[config.mk]
export PLATFORM = asap7
export DESIGN_NAME = logic_unit_pipe
export DESIGN_NICKNAME = d
export VERILOG_FILES = /design/src/rtl/logic_unit_pkg.sv /design/src/rtl/logic_unit_stage.sv /design/src/rtl/logic_unit_pipe.sv
export SDC_FILE = /design/constraint.sdc
export NUM_CORES = 1
export LEC_CHECK = 0
export BUFFER_PORTS_ARGS = -buffer_cell BUFx2_ASAP7_75t_R
export CORE_MARGIN = 1
export CORE_UTILIZATION = 52
export CORNER = BC
export CTS_CLUSTER_DIAMETER = 25
export DETAILED_ROUTE_END_ITERATION = 6
export GPL_TIMING_DRIVEN = 0
export PLACE_DENSITY = 0.82
export SYNTH_ARGS = -nofsm -noshare
export SYNTH_HDL_FRONTEND = slang
export SYNTH_HIERARCHICAL = 1
export SYNTH_MINIMUM_KEEP_SIZE = 0
export SYNTH_SLANG_ARGS = --single-unit
export TNS_END_PERCENT = 20
[constraint.sdc]
# times in ps, capacitances in fF
create_clock -name clk -period 240 [get_ports clk]
set_clock_uncertainty 15 [all_clocks]
set_input_delay 24 -clock clk [delete_from_list [all_inputs] [get_ports clk]]
set_output_delay 24 -clock clk [all_outputs]
set_load 10 [all_outputs]
[src/rtl/logic_unit_pkg.sv]
// Shared types for the pipelined logic unit: op encoding, per-stage flag bundle
// and the single-bit op kernel replicated across the datapath width.
package logic_unit_pkg;

    typedef enum logic [2:0] {
        OP_AND    = 3'd0,
        OP_OR     = 3'd1,
        OP_NAND   = 3'd2,
        OP_NOR    = 3'd3,
        OP_XOR    = 3'd4,
        OP_XNOR   = 3'd5,
        OP_NOT_A  = 3'd6,
        OP_PASS_A = 3'd7
    } op_e;

    // Result flags carried alongside the data word through every stage.
    typedef struct packed {
        logic zero;
        logic ones;
        logic parity;
    } flags_t;

    localparam int FLAGS_W = $bits(flags_t);

    // Bitwise kernel; the top replicates it once per result bit, so any WIDTH works.
    function automatic logic apply_op(input op_e op, input logic a, input logic b);
        logic r;
        r = 1'b0;
        case (op)
            OP_AND:    r = a & b;
            OP_OR:     r = a | b;
            OP_NAND:   r = ~(a & b);
            OP_NOR:    r = ~(a | b);
            OP_XOR:    r = a ^ b;
            OP_XNOR:   r = ~(a ^ b);
            OP_NOT_A:  r = ~a;
            OP_PASS_A: r = a;
            default:   r = 1'b0;
        endcase
        return r;
    endfunction

endpackage

[src/rtl/logic_unit_stage.sv]
// One valid/ready pipeline register: loads whenever it is empty or its
// downstream neighbour is taking the current beat.
module logic_unit_stage #(
    parameter int PW = 8
) (
    input  logic          clk,
    input  logic          rst,
    input  logic          up_valid,
    input  logic [PW-1:0] up_data,
    input  logic          down_ready,
    output logic          valid,
    output logic [PW-1:0] data
);

    logic          valid_reg;
    logic [PW-1:0] data_reg;
    logic          load;

    assign load = !valid_reg || down_ready;

    // Payload only moves with a real beat, so a bubble never disturbs held data.
    always_ff @(posedge clk or posedge rst) begin
        if (rst) begin
            valid_reg <= 1'b0;
            data_reg  <= '0;
        end else if (load) begin
            valid_reg <= up_valid;
            if (up_valid) begin
                data_reg <= up_data;
            end
        end
    end

    assign valid = valid_reg;
    assign data  = data_reg;

endmodule

[src/rtl/logic_unit_pipe.sv]
// Width-generic bitwise logic unit with STAGES handshake register stages,
// registered result flags and a wrapping completed-transfer counter.
module logic_unit_pipe
    import logic_unit_pkg::*;
#(
    parameter int WIDTH  = 8,
    parameter int STAGES = 2,
    parameter int CNT_W  = 16
) (
    input  logic             clk,
    input  logic             rst,
    input  logic             in_valid,
    output logic             in_ready,
    input  logic [2:0]       in_op,
    input  logic [WIDTH-1:0] in_a,
    input  logic [WIDTH-1:0] in_b,
    output logic             out_valid,
    input  logic             out_ready,
    output logic [WIDTH-1:0] out_data,
    output logic             out_zero,
    output logic             out_ones,
    output logic             out_parity,
    output logic [CNT_W-1:0] done_cnt
);

    localparam int PW = WIDTH + FLAGS_W;

    op_e              op_sel;
    logic [WIDTH-1:0] result_next;
    flags_t           flags_next;

    logic [STAGES-1:0] stage_valid;
    logic [STAGES:0]   stage_ready;
    logic [STAGES-1:0] up_valid;
    logic [PW-1:0]     up_data    [STAGES];
    logic [PW-1:0]     stage_data [STAGES];

    flags_t           out_flags;
    logic [CNT_W-1:0] done_cnt_reg;

    assign op_sel = op_e'(in_op);

    genvar gi;
    generate
        for (gi = 0; gi < WIDTH; gi++) begin : gen_bit
            assign result_next[gi] = apply_op(op_sel, in_a[gi], in_b[gi]);
        end
    endgenerate

    always_comb begin
        flags_next        = '0;
        flags_next.zero   = ~|result_next;
        flags_next.ones   = &result_next;
        flags_next.parity = ^result_next;
    end

    // Stage i can load unless it and every stage after it are full and the
    // output is stalled; written in closed form to keep the ready path acyclic.
    generate
        for (gi = 0; gi <= STAGES; gi++) begin : gen_ready
            if (gi == STAGES) begin : g_last
                assign stage_ready[gi] = out_ready;
            end else begin : g_mid
                assign stage_ready[gi] = out_ready || !(&stage_valid[STAGES-1:gi]);
            end
        end
    endgenerate

    assign in_ready = stage_ready[0];

    generate
        for (gi = 0; gi < STAGES; gi++) begin : gen_stage
            if (gi == 0) begin : g_head
                assign up_valid[gi] = in_valid;
                assign up_data[gi]  = {result_next, flags_next};
            end else begin : g_body
                assign up_valid[gi] = stage_valid[gi-1];
                assign up_data[gi]  = stage_data[gi-1];
            end

            logic_unit_stage #(
                .PW (PW)
            ) u_stage (
                .clk        (clk),
                .rst        (rst),
                .up_valid   (up_valid[gi]),
                .up_data    (up_data[gi]),
                .down_ready (stage_ready[gi+1]),
                .valid      (stage_valid[gi]),
                .data       (stage_data[gi])
            );
        end
    endgenerate

    assign out_valid             = stage_valid[STAGES-1];
    assign {out_data, out_flags} = stage_data[STAGES-1];
    assign out_zero              = out_flags.zero;
    assign out_ones              = out_flags.ones;
    assign out_parity            = out_flags.parity;

    always_ff @(posedge clk or posedge rst) begin
        if (rst) begin
            done_cnt_reg <= '0;
        end else if (out_valid && out_ready) begin
            done_cnt_reg <= done_cnt_reg + CNT_W'(1);
        end
    end

    assign done_cnt = done_cnt_reg;

endmodule

# Yosys cells after proc, flatten, opt, wreduce, memory -nomap -nowiden
# Index checks and enable logic that the tools add are counted.
# word_totals
register_bits	40
input_bits	23
wordCells	92
# classes
addsub	1
eq_ne	7
muxes	8
n_bitwise	56
n_reduce_logical	15
# ops
cell	n
$pmux 1 s8	8
$not 1->1	32
$add 16x1->16 const B	1
$eq 3x3->1 const B	4
$and 1x1->1	8
$or 1x1->1	8
$reduce_and 8->1	1
$reduce_or 8->1	1
$reduce_xor 8->1	1
$xor 1x1->1	8
$eq 3x2->1 const B	2
$reduce_and 2->1	3
$logic_not 1->1	4
$eq 3x1->1 const B	1
$logic_not 3->1	1
$logic_or 1x1->1	3
$logic_and 1x1->1	1

# Longest topological paths before layout
# Gate-level depths: netlist (run 1).
# logic_depth
word_depth	5
mapped_depth	11
ltp_nobuf	8

# Cells and area by module
# The synthesis (run 1) kept the hierarchy.
# by_module_without_submodules
module	n_inst	cells_per_inst	area_per_inst_um2	seq_area_each_um2
logic_unit_pipe	1	203	24.990	6.065
logic_unit_stage	2	53	7.727	4.549

# Worst setup path before layout (run 1)
# No wires, ideal clock.
# synth_path
path_kind	flip-flop to flip-flop
start	reg gen_stage[1].u_stage.valid_reg
end	reg done_cnt_reg[15], in the netlist done_cnt[15]
setup_time_ps	16.0
arrival_ps	279.6
required_time_ps	209.0
slack_ps	-70.6
path_stages_with_launch	9
n_path_buf	0
synth_period_minus_slack_ps	310.6
cell_sequence	DFFASRHQNx1 > INVx1 > NAND2x2 > OR5x1 > OR2x2 > OR3x2 > OR5x1 > OR5x1 > XNOR2x1
# synth_between
elab_chain_len	1
# synth_lines
item	line	text
start: declaration	logic_unit_stage.sv:15	logic valid_reg;
start signal: assignment	logic_unit_stage.sv:27	valid_reg <= up_valid;
$logic_and 1x1->1	logic_unit_pipe.sv:104	end else if (out_valid && out_ready) begin
end signal: assignment	logic_unit_pipe.sv:105	done_cnt_reg <= done_cnt_reg + CNT_W'(1);
end: declaration	logic_unit_pipe.sv:39	logic [CNT_W-1:0] done_cnt_reg;
# Every way passes these cells.
# A chain may end at the register's enable or synchronous reset.

# Worst setup path in the final report (run 1)
# layout_path
start	reg gen_stage[1].u_stage.valid_reg
end	reg done_cnt_reg[13], in the netlist done_cnt[13]
# The elaborated chain is that of the path after synthesis.

==> results of run 1 <==
==> layout make-up <==
class,count,share of cell area [%]
clock buffer,6,1.11
buffer,26,4.45
timing repair buffer,54,8.43
tie,40,3.59
multi-input combinational,182,41.9
tap,64,3.83
sequential,40,31.1
clock inverter,2,0.359
inverter,58,5.29
==> worst max path at each step <==
stage / slack, ps / start / end
global route: -19 / gen_stage[1].u_stage/valid / done_cnt[15]
CTS: -19 / gen_stage[1].u_stage/valid / done_cnt[14]
detailed placement: -28 / in_op[1] / gen_stage[0].u_stage/data[2]
finish: -16 / gen_stage[1].u_stage/valid / done_cnt[13]
floorplan: -29 / gen_stage[1].u_stage/valid / done_cnt[14]
global placement: -28 / in_op[1] / gen_stage[0].u_stage/data[2]
==> layer usage <==
| layer | global-route usage [%] | routed length, um | share of wire (%) | vias to the layer above |
|---|---|---|---|---|
| M7 | 0 | 0 | 0 | - |
| M6 | 0 | 0 | 0 | 0 |
| M5 | 2.07 | 25 | 3.9 | 0 |
| M4 | 2.60 | 62 | 9.6 | 23 |
| M3 | 14.6 | 320 | 50 | 133 |
| M2 | 15.0 | 236 | 37 | 1474 |
| M1 | - | - | - | 1134 |
==> worst max-delay path, delay by kind of cell, from the launching register on <==
family / cells / cell delay, ps
AND/OR/NAND/NOR: 6 / 140
flip-flops: 1 / 53
buffers and inverters: 2 / 25
AO/OA/AOI/OAI: 1 / 11
==> per-stage QoR <==
step                power, uW  setup WS [ps]
finish                    957          -15.8
global route              983          -18.7
CTS                       959          -18.7
detailed placement        818          -27.7
global placement          813          -27.6
floorplan                 743          -29.4
==> cells by family (layout without fill, tap and decap cells) <==
family	after synthesis	count (layout)	share of synthesized area, %
buffers and inverters	84	146	11.7
and+or+nand+nor	83	83	18.9
AOI/OAI and AO/OA	66	66	18.9
DFF	40	40	37.5
xor gates and xnor gates	26	26	10.4
adders and majority gates	7	7	2.27
other	3	40	0.324
==> repair_timing <==
action / CTS / global route
pin swaps: 8 / 6
setup endpoints to repair: 5 / 5
setup buffers: 7 / 1
hold buffers: 5 / 0
resized for setup: 0 / 0
endpoints found under the hold margin: 44 / 0
cloned: 0 / 0
==> report_power, final <==
part	internal [uW]	total [uW]	switching, uW	leakage [uW]
Sequential	293	340	46.4	0.00476
Clock	53.0	140	87.0	0.000500
Combinational	198	478	280	0.0215
Total	544	957	414	0.0268
==> layout by cell type (no fill, tap or decap), types with 2 or more instances in the layout <==
cell,netlist,layout
AO21x1_ASAP7_75t_R,9,9
OAI21x1_ASAP7_75t_R,16,16
OR2x2_ASAP7_75t_R,3,3
INVx1_ASAP7_75t_R,57,56
OR4x1_ASAP7_75t_R,3,3
TIEHIx1_ASAP7_75t_R,3,40
BUFx2_ASAP7_75t_R,17,68
AND3x1_ASAP7_75t_R,7,7
NOR2x1_ASAP7_75t_R,8,8
INVx3_ASAP7_75t_R,0,2
OA21x2_ASAP7_75t_R,29,29
OR3x1_ASAP7_75t_R,15,15
OR5x1_ASAP7_75t_R,5,5
XNOR2x2_ASAP7_75t_R,22,22
MAJx2_ASAP7_75t_R,7,7
AOI21x1_ASAP7_75t_R,3,3
BUFx3_ASAP7_75t_R,6,13
BUFx6f_ASAP7_75t_R,2,3
DFFASRHQNx1_ASAP7_75t_R,40,40
NAND2x1_ASAP7_75t_R,31,31
AND2x2_ASAP7_75t_R,5,5
AOI221x1_ASAP7_75t_R,7,7
XNOR2x1_ASAP7_75t_R,3,3
==> impl_metrics.yaml, run 1 <==
outcome:
  run_status: "finished, violations left"
  failing_checks: "setup timing"
detailed_routing:
  detailedRoute.firstIterationViolations: 33
  routed_wirelength_um: 644
  route.detailed.drc: 0
  routed_len_inst_um: 1.36
  drt-pass1-iter-count: 3
  drtAntennaViolNets: 0
  vias: 2764
  route.detailed.vias_per_inst: 5.86
timing:
  finalCriticalPeriod_ps: 256
  final-setup-viol-count: 5
  post-route-period-util_pct: 107
  finalHoldWorstSlack_ps: 0.282
  timing.max_slew.rel_slack_pct: 69.6
  summed_negative_setup_slack_over_all_endpoints_ps: -51.8
  worst-slew-pin-transition_ps: 97.2
  finalHoldViolations: 0
  fin_ws_ps: -15.8
  max_clock_freq_mhz: 3910
  rsz_0062_raised_after_global_routing: "true"
  final-max-slew-violation-count: 0
synthesis:
  post_synthesis_async_set_or_reset_flop_share_pct: 100
  netlist_top_cells_count: "INVx1_ASAP7_75t_R (57), DFFASRHQNx1_ASAP7_75t_R (40), NAND2x1_ASAP7_75t_R (31)"
  netlist.area_leader.share_pct: 37.5
  synth_cell_types: 33
  synth_area_leaders: "DFFASRHQNx1_ASAP7_75t_R (37%), XNOR2x2_ASAP7_75t_R (8.7%), OA21x2_ASAP7_75t_R (7.3%)"
  area_of_the_mapped_netlist_um2: 40.4
  syn_avg_cell_area_um2: 0.131
  synth.yosys.warnings: 34
  synth_sequential_area_ratio_pct: 37.5
  synth_top_area_cell: "DFFASRHQNx1_ASAP7_75t_R"
  synthesis.instances: 309
  synth_most_common_cell: "INVx1_ASAP7_75t_R"
  ys_ff_latch: 40
  synth_top_flop_cell: "DFFASRHQNx1_ASAP7_75t_R"
worst_setup_path:
  critical_path_class: "flip-flop to flip-flop"
  cp_common_cell: "OR5x1_ASAP7_75t_R"
  worst_r2r_startpoint: "gen_stage[1].u_stage/valid"
  critical_path.startpoint_type: "flip-flop"
  rrSetupSlack_ps: -16
  path_cells: "INVx3 -> NAND2x2 -> OR5x1 -> OR2x2 -> BUFx6f -> OR5x1 -> OR4x1 -> OAI21x1 -> AND2x2"
  crit-reg2reg-capture: "done_cnt[13]"
  timing.critical_path.slowest_stage_cell: "DFFASRHQNx1_ASAP7_75t_R"
  critical-path-max-stage-delay_ps: 53
  arrival_ps: 272
  rr_worst_depth: 9
  cp_data_required_time_ps: 256
  critPathCaptureType: "flip-flop"
  critPathMaxFanout: 3
clock_network:
  root_buffer: "BUFx2_ASAP7_75t_R"
  clk_transition_reported_paths_ps: 29
  clock_tree.htree_level_count: 2
  clock_sinks: 40
  tritoncts: "done"
  numCtsBuffers: 5
  clkLatencyLatePin_ps: 40
  cts.path.max_buffers: 2
place:
  routability_congestion_estimate: 0.522
  placement.cell_area_um2: 46.9
  detailed_place_hpwl_um: 499
  dpl.cell_count: 451
  port_buffers: 41
global_routing:
  grt_max_degree: 17
  grt_usage_pct: 7.03
  first_global_vias: 2576
  grt.overflow.total: 0
  grt_first_pass_wirelength_um: 1080
die:
  floorplan.initialDensity_pct: 53.5
  floorplan.core_area_um2: 75.6
  io_pins: 52
  floorplan.die.height_um: 10.8
  die_area_um2: 117
  num_rows: 32
  die-width_um: 10.8
job:
  maxcap_violations: 0
finish:
  finish.instance_area_um2: 48.8
  area.growth.synth_to_final_pct: 20.6
  largest_register_ffs: 22
  layout.nets: 430
  n_antenna_cell: 0
  fraction_of_layout_cells_with_a_size_suffix_above_1_pct: 39.5
  stdcell_count: 472
  final.fill_count: 392
  multi_input_area_um2: 20.4
  seq_area_um2: 15.2
  finalCoreUtilization_pct: 64.5
worst_hold_path:
  hold_class: "input pin to asynchronous set/reset pin"
pwr:
  power_density_nw_per_um2: 19600
  power.static_leakage_uw: 0.0268
  vdd.ir_drop.worst_mv: 5.49
(Power assumes the default switching activity.)
==> run 2, diff against run 1 <==
==> constraint.sdc (replaced) <==
# times in ps, capacitances in fF
create_clock -name clk -period 215 [get_ports clk]
set_clock_uncertainty 15 [all_clocks]
set_input_delay 21.5 -clock clk [delete_from_list [all_inputs] [get_ports clk]]
set_output_delay 21.5 -clock clk [all_outputs]
set_load 10 [all_outputs]
==> run 2 against run 1 <==
Compared with the run above: the flow still finishes with violations (setup timing); fmax rose by 0.66%; cell area rose by 0.60%; first-iteration DRC count fell by 18%; critical endpoint unchanged; largest power group unchanged.
==> impl_metrics.yaml, run 2 (same netlist as run 1, synthesis figures left out) <==
timing:
  fin_ws_ps: -39.1
  finalHoldViolations: 0
  final-setup-viol-count: 10
  summed_negative_setup_slack_over_all_endpoints_ps: -193
  final-max-slew-violation-count: 0
  post-route-period-util_pct: 118
  finalHoldWorstSlack_ps: 2.56
  max_clock_freq_mhz: 3930
  worst-slew-pin-transition_ps: 95.8
  rsz_0062_raised_after_global_routing: "true"
  finalCriticalPeriod_ps: 254
  timing.max_slew.rel_slack_pct: 70.1
pwr:
  power.static_leakage_uw: 0.0271
  vdd.ir_drop.worst_mv: 6.04
  power_density_nw_per_um2: 21800
clock_network:
  tritoncts: "done"
  numCtsBuffers: 5
  clock_tree.htree_level_count: 2
  clk_transition_reported_paths_ps: 29
  clkLatencyLatePin_ps: 40
  clock_sinks: 40
  cts.path.max_buffers: 2
  root_buffer: "BUFx2_ASAP7_75t_R"
worst_setup_path:
  critPathMaxFanout: 3
  cp_common_cell: "OR5x1_ASAP7_75t_R"
  timing.critical_path.slowest_stage_cell: "DFFASRHQNx1_ASAP7_75t_R"
  crit_family: "simple AND/OR/NAND/NOR gates"
  critPathCaptureType: "flip-flop"
  rr_worst_depth: 9
  arrival_ps: 270
  rrSetupSlack_ps: -39
  critical-path-max-stage-delay_ps: 53
  worst-path-buf-inv: 2
  critical_path.startpoint_type: "flip-flop"
  worst_r2r_startpoint: "gen_stage[1].u_stage/valid"
  critical_path_class: "flip-flop to flip-flop"
  cp_data_required_time_ps: 231
  path_cells: "INVx3 -> NAND2x2 -> OR5x1 -> OR2x2 -> BUFx6f -> OR5x1 -> OR4x1 -> OAI21x1 -> AND2x2"
  crit-reg2reg-capture: "done_cnt[13]"
detailed_routing:
  route.detailed.vias_per_inst: 5.89
  routed_len_inst_um: 1.37
  routed_wirelength_um: 646
  drtAntennaViolNets: 0
  detailedRoute.firstIterationViolations: 27
  drt-pass1-iter-count: 3
  route.detailed.drc: 0
  vias: 2784
job:
  maxcap_violations: 0
global_routing:
  grt_usage_pct: 7.16
  grt.overflow.total: 0
  grt_max_degree: 17
  first_global_vias: 2588
  grt_first_pass_wirelength_um: 1100
place:
  port_buffers: 41
  routability_congestion_estimate: 0.522
  placement.cell_area_um2: 46.9
  setup_slack_placement_ps: -50.8
  detailed_place_hpwl_um: 499
worst_hold_path:
  whs_path_depth: 4
  worstHoldEndpoint: "gen_stage[0].u_stage/valid"
  worstHoldStart: "in_valid"
  hold_class: "input pin to flip-flop"
die:
  die-width_um: 10.8
  io_pins: 52
  die_area_um2: 117
  num_rows: 32
  floorplan.core_area_um2: 75.6
  floorplan.die.height_um: 10.8
  floorplan.initialDensity_pct: 53.5
outcome:
  run_status: "finished, violations left"
  failing_checks: "setup timing"
finish:
  finish.instance_area_um2: 49.1
  most-common-layout-cells: "BUFx2_ASAP7_75t_R (66), INVx1_ASAP7_75t_R (56), DFFASRHQNx1_ASAP7_75t_R (40), TIEHIx1_ASAP7_75t_R (40), NAND2x1_ASAP7_75t_R (31)"
  largest_register_ffs: 22
  layout.nets: 431
  area.growth.synth_to_final_pct: 21.3
  layout_commonest_cell: "BUFx2_ASAP7_75t_R"
  n_antenna_cell: 0
  fraction_of_layout_cells_with_a_size_suffix_above_1_pct: 39.9
run 2: changes by cell type in the layout (fill, tap and decap cells not counted), sizes merged:
cell  delta
BUF      +1
run 2: worst max-delay path by stage:
| stage | startpoint | end | slack, ps | cells after the start |
|---|---|---|---|---|
| after floorplan | gen_stage[1].u_stage/valid | done_cnt[14] | -54 | 8 |
| after global placement | gen_stage[1].u_stage/valid | done_cnt[14] | -50 | 8 |
| after detailed placement | gen_stage[1].u_stage/valid | done_cnt[14] | -51 | 8 |
| after CTS | gen_stage[1].u_stage/valid | done_cnt[14] | -44 | 8 |
| after global routing | gen_stage[1].u_stage/valid | done_cnt[15] | -44 | 8 |
| final | gen_stage[1].u_stage/valid | done_cnt[13] | -39 | 9 |
run 2: stage by stage:
step                      cells  utilization [%]  power [uW]
after floorplan             346                -         829
after global placement      451             62.1         908
after detailed placement    451             62.1         913
after CTS                   472             64.7        1070
after global routing        473             64.9        1100
final                       473             64.9        1070
run 2: what timing repair did:
action | CTS | global route
setup buffers | 7 | 1
pin swaps | 8 | 7
hold buffers | 6 | 0
gates resized for setup | 6 | 2
endpoints found under the setup margin | 10 | 12
endpoints found under the hold margin | 44 | 0
run 2: power breakdown:
group          internal (uW)  switching [uW]
registers                327            51.7
clock network           59.1            96.6
logic                    222             314
run 2: final cells by class:
cell class	count	area (um2)
buffer	26	2.32
timing repair buffer	55	4.20
clock buffer	6	0.539
tie	40	1.75
multi-input combinational	182	20.5
sequential	40	15.2
inverter	58	2.58
clock inverter	2	0.175
tap	64	1.87
fill	392	26.5
run 2: routing by layer:
| metal | track usage (%) | routed length, um |
|---|---|---|
| M4 | 2.60 | 62 |
| M5 | 2.04 | 25 |
| M2 | 15.3 | 236 |
| M3 | 14.9 | 322 |
| M6 | 0 | 0 |
| M7 | 0 | 0 |
run 2: worst min-delay path, delay by kind of cell:
| kind | cells | cell delay [ps] |
|---|---|---|
| AO/OA/AOI/OAI | 1 | 13 |
| buffers and inverters | 3 | 38 |
==> run 3, diff against run 2 <==
--- a/config.mk
+++ b/config.mk
@@ -7,12 +7,11 @@
 export LEC_CHECK = 0
 export BUFFER_PORTS_ARGS = -buffer_cell BUFx2_ASAP7_75t_R
 export CORE_MARGIN = 1
-export CORE_UTILIZATION = 52
+export CORE_UTILIZATION = 30
 export CORNER = BC
 export CTS_CLUSTER_DIAMETER = 25
 export DETAILED_ROUTE_END_ITERATION = 6
 export GPL_TIMING_DRIVEN = 0
-export PLACE_DENSITY = 0.82
 export SYNTH_ARGS = -nofsm -noshare
 export SYNTH_HDL_FRONTEND = slang
 export SYNTH_HIERARCHICAL = 1
==> run 3 against run 2 <==
Compared with the run above: the run still ends with setup timing unresolved; combinational power about the same; cell area is 1.3% higher; sequential share of layout area decreased by 0.39 points; clock power barely moved; routed wire length increased by 9.3%; setup slack better by 5.2 ps; die area rose by 58%; non-clock buffer count is 1 higher; first-iteration DRC count increased by 140%; sequential power is essentially flat; critical endpoint is now done_cnt[14].
==> impl_metrics.yaml, run 3 (same netlist as run 1, synthesis figures left out) <==
detailed_routing:
  route.m4.wl_um: 52
  drt-pass1-iter-count: 4
  m3WireLength_um: 350
  route.detailed.vias_per_inst: 5.63
  vias: 2779
  routed_wirelength_um: 706
  drtAntennaViolNets: 0
  route.detailed.drc: 0
  routed_len_inst_um: 1.43
  detailedRoute.firstIterationViolations: 65
  routedLengthm2_um: 280
worst_hold_path:
  worstHoldStart: "in_valid"
  whs_path_depth: 4
  worstHoldEndpoint: "gen_stage[0].u_stage/valid"
  hold_class: "input pin to flip-flop"
timing:
  finalHoldWorstSlack_ps: 1.49
  rsz_0062_raised_after_global_routing: "true"
  max_clock_freq_mhz: 4020
  final-max-slew-violation-count: 0
  worst-slew-pin-transition_ps: 101
  timing.max_slew.rel_slack_pct: 68.5
  finalCriticalPeriod_ps: 249
  final-setup-viol-count: 7
  finalHoldViolations: 0
  fin_ws_ps: -33.9
  post-route-period-util_pct: 116
outcome:
  run_status: "finished, violations left"
  failing_checks: "setup timing"
pwr:
  power_density_nw_per_um2: 21600
  total_power_uw: 1080
  vdd.ir_drop.worst_mv: 6.53
  power.static_leakage_uw: 0.0269
place:
  routability_congestion_estimate: 0.505
  detailed_place_hpwl_um: 548
  port_buffers: 41
  placement.cell_area_um2: 47.5
  dpl.cell_count: 471
worst_setup_path:
  crit-reg2reg-capture: "done_cnt[14]"
  critical_path.startpoint_type: "flip-flop"
  rrSetupSlack_ps: -34
  critical_path_class: "flip-flop to flip-flop"
  timing.critical_path.slowest_stage_cell: "DFFASRHQNx1_ASAP7_75t_R"
  cp_common_cell: "OR5x1_ASAP7_75t_R"
  worst-path-buf-inv: 1
  worst_r2r_startpoint: "gen_stage[1].u_stage/valid"
  critPathCaptureType: "flip-flop"
  path_cells: "INVx3 -> NAND2x2 -> OR5x1 -> OR2x2 -> OR3x2 -> OR5x1 -> OR4x2 -> XNOR2x1"
  crit_family: "simple AND/OR/NAND/NOR gates"
  critPathMaxFanout: 4
  cp_data_required_time_ps: 230
  arrival_ps: 264
  critical-path-max-stage-delay_ps: 51
  rr_worst_depth: 8
clock_network:
  root_buffer: "BUFx4_ASAP7_75t_R"
  clock_tree.htree_level_count: 2
  numCtsBuffers: 5
  cts.path.max_buffers: 2
  clock_sinks: 40
  clkLatencyLatePin_ps: 42
  clk_transition_reported_paths_ps: 18
  tritoncts: "done"
job:
  maxcap_violations: 0
finish:
  layout.nets: 432
  stdcell_count: 494
  n_antenna_cell: 0
  fraction_of_layout_cells_with_a_size_suffix_above_1_pct: 40.2
  largest_register_ffs: 22
  most-common-layout-cells: "BUFx2_ASAP7_75t_R (62), INVx1_ASAP7_75t_R (55), DFFASRHQNx1_ASAP7_75t_R (40), TIEHIx1_ASAP7_75t_R (40), NAND2x1_ASAP7_75t_R (31)"
  final.fill_count: 676
  finalCoreUtilization_pct: 37.9
  finish.instance_area_um2: 49.7
  layout_commonest_cell: "BUFx2_ASAP7_75t_R"
  area.growth.synth_to_final_pct: 22.9
die:
  die-width_um: 13.6
  floorplan.core_area_um2: 131
  floorplan.die.height_um: 13.6
  num_rows: 42
  io_pins: 52
  die_area_um2: 185
  floorplan.initialDensity_pct: 30.9
global_routing:
  first_global_vias: 2670
  grt_usage_pct: 4.81
  grt_first_pass_wirelength_um: 1180
  grt_max_degree: 17
  grt.overflow.total: 0
run 3: cell count changes in the layout (fill, tap and decap cells not counted), sizes merged:
| cell | change |
|---|---|
| INV | +1 |
run 3: layout make-up:
class / instances / area, um2 / share of cell area (%)
multi-input cells: 182 / 20.5 / 41.2
inverters: 58 / 2.60 / 5.22
tie cells: 40 / 1.75 / 3.52
clock buffers: 5 / 0.510 / 1.03
repair buffers: 56 / 4.21 / 8.48
flip-flops and latches: 40 / 15.2 / 30.5
well taps: 84 / 2.45 / 4.93
plain buffers: 26 / 2.32 / 4.66
clock inverters: 3 / 0.219 / 0.440
run 3: metrics by stage:
stage	setup TNS, ps	worst slack (ps)
floorplan	-352	-54.4
global placement	-384	-52.6
detailed placement	-387	-54.1
CTS	-192	-44.9
global route	-180	-38.3
finish	-144	-33.9
run 3: timing repair:
item / in CTS / in global routing
setup buffers: 6 / 2
gates resized for setup: 8 / 1
hold buffers: 7 / 0
pin swaps: 8 / 7
setup endpoints to repair: 10 / 10
endpoints found under the hold margin: 44 / 0
run 3: power by group:
group / total (uW) / internal (uW) / switching, uW
Clock: 159 / 63.2 / 96.0
Combinational: 536 / 223 / 314
Sequential: 380 / 328 / 52.1
run 3: metal layers:
| layer | global-route usage [%] | share of wire, % | vias to the layer above |
|---|---|---|---|
| M7 | 0 | 0 | - |
| M6 | 0 | 0 | 0 |
| M5 | 1.42 | 3.3 | 0 |
| M4 | 1.57 | 7.4 | 25 |
| M3 | 9.99 | 50 | 114 |
| M2 | 10.5 | 40 | 1501 |
| M1 | - | - | 1139 |
run 3: how the worst max path moves through the flow:
stage	startpoint	slack, ps	depth (start not counted)	endpoint
2_1_floorplan	gen_stage[1].u_stage/valid	-54	8	done_cnt[14]
3_3_place_gp	in_op[1]	-53	11	gen_stage[0].u_stage/data[2]
3_5_place_dp	in_op[1]	-54	11	gen_stage[0].u_stage/data[2]
4_1_cts	gen_stage[1].u_stage/valid	-45	8	done_cnt[14]
5_1_grt	gen_stage[1].u_stage/valid	-38	8	done_cnt[14]
6_report	gen_stage[1].u_stage/valid	-34	8	done_cnt[14]
run 3: worst min-delay path, cell delays in order:
cell,delay [ps]
BUFx2_ASAP7_75t_R,10
BUFx2_ASAP7_75t_R,14
BUFx2_ASAP7_75t_R,13
AO21x1_ASAP7_75t_R,13
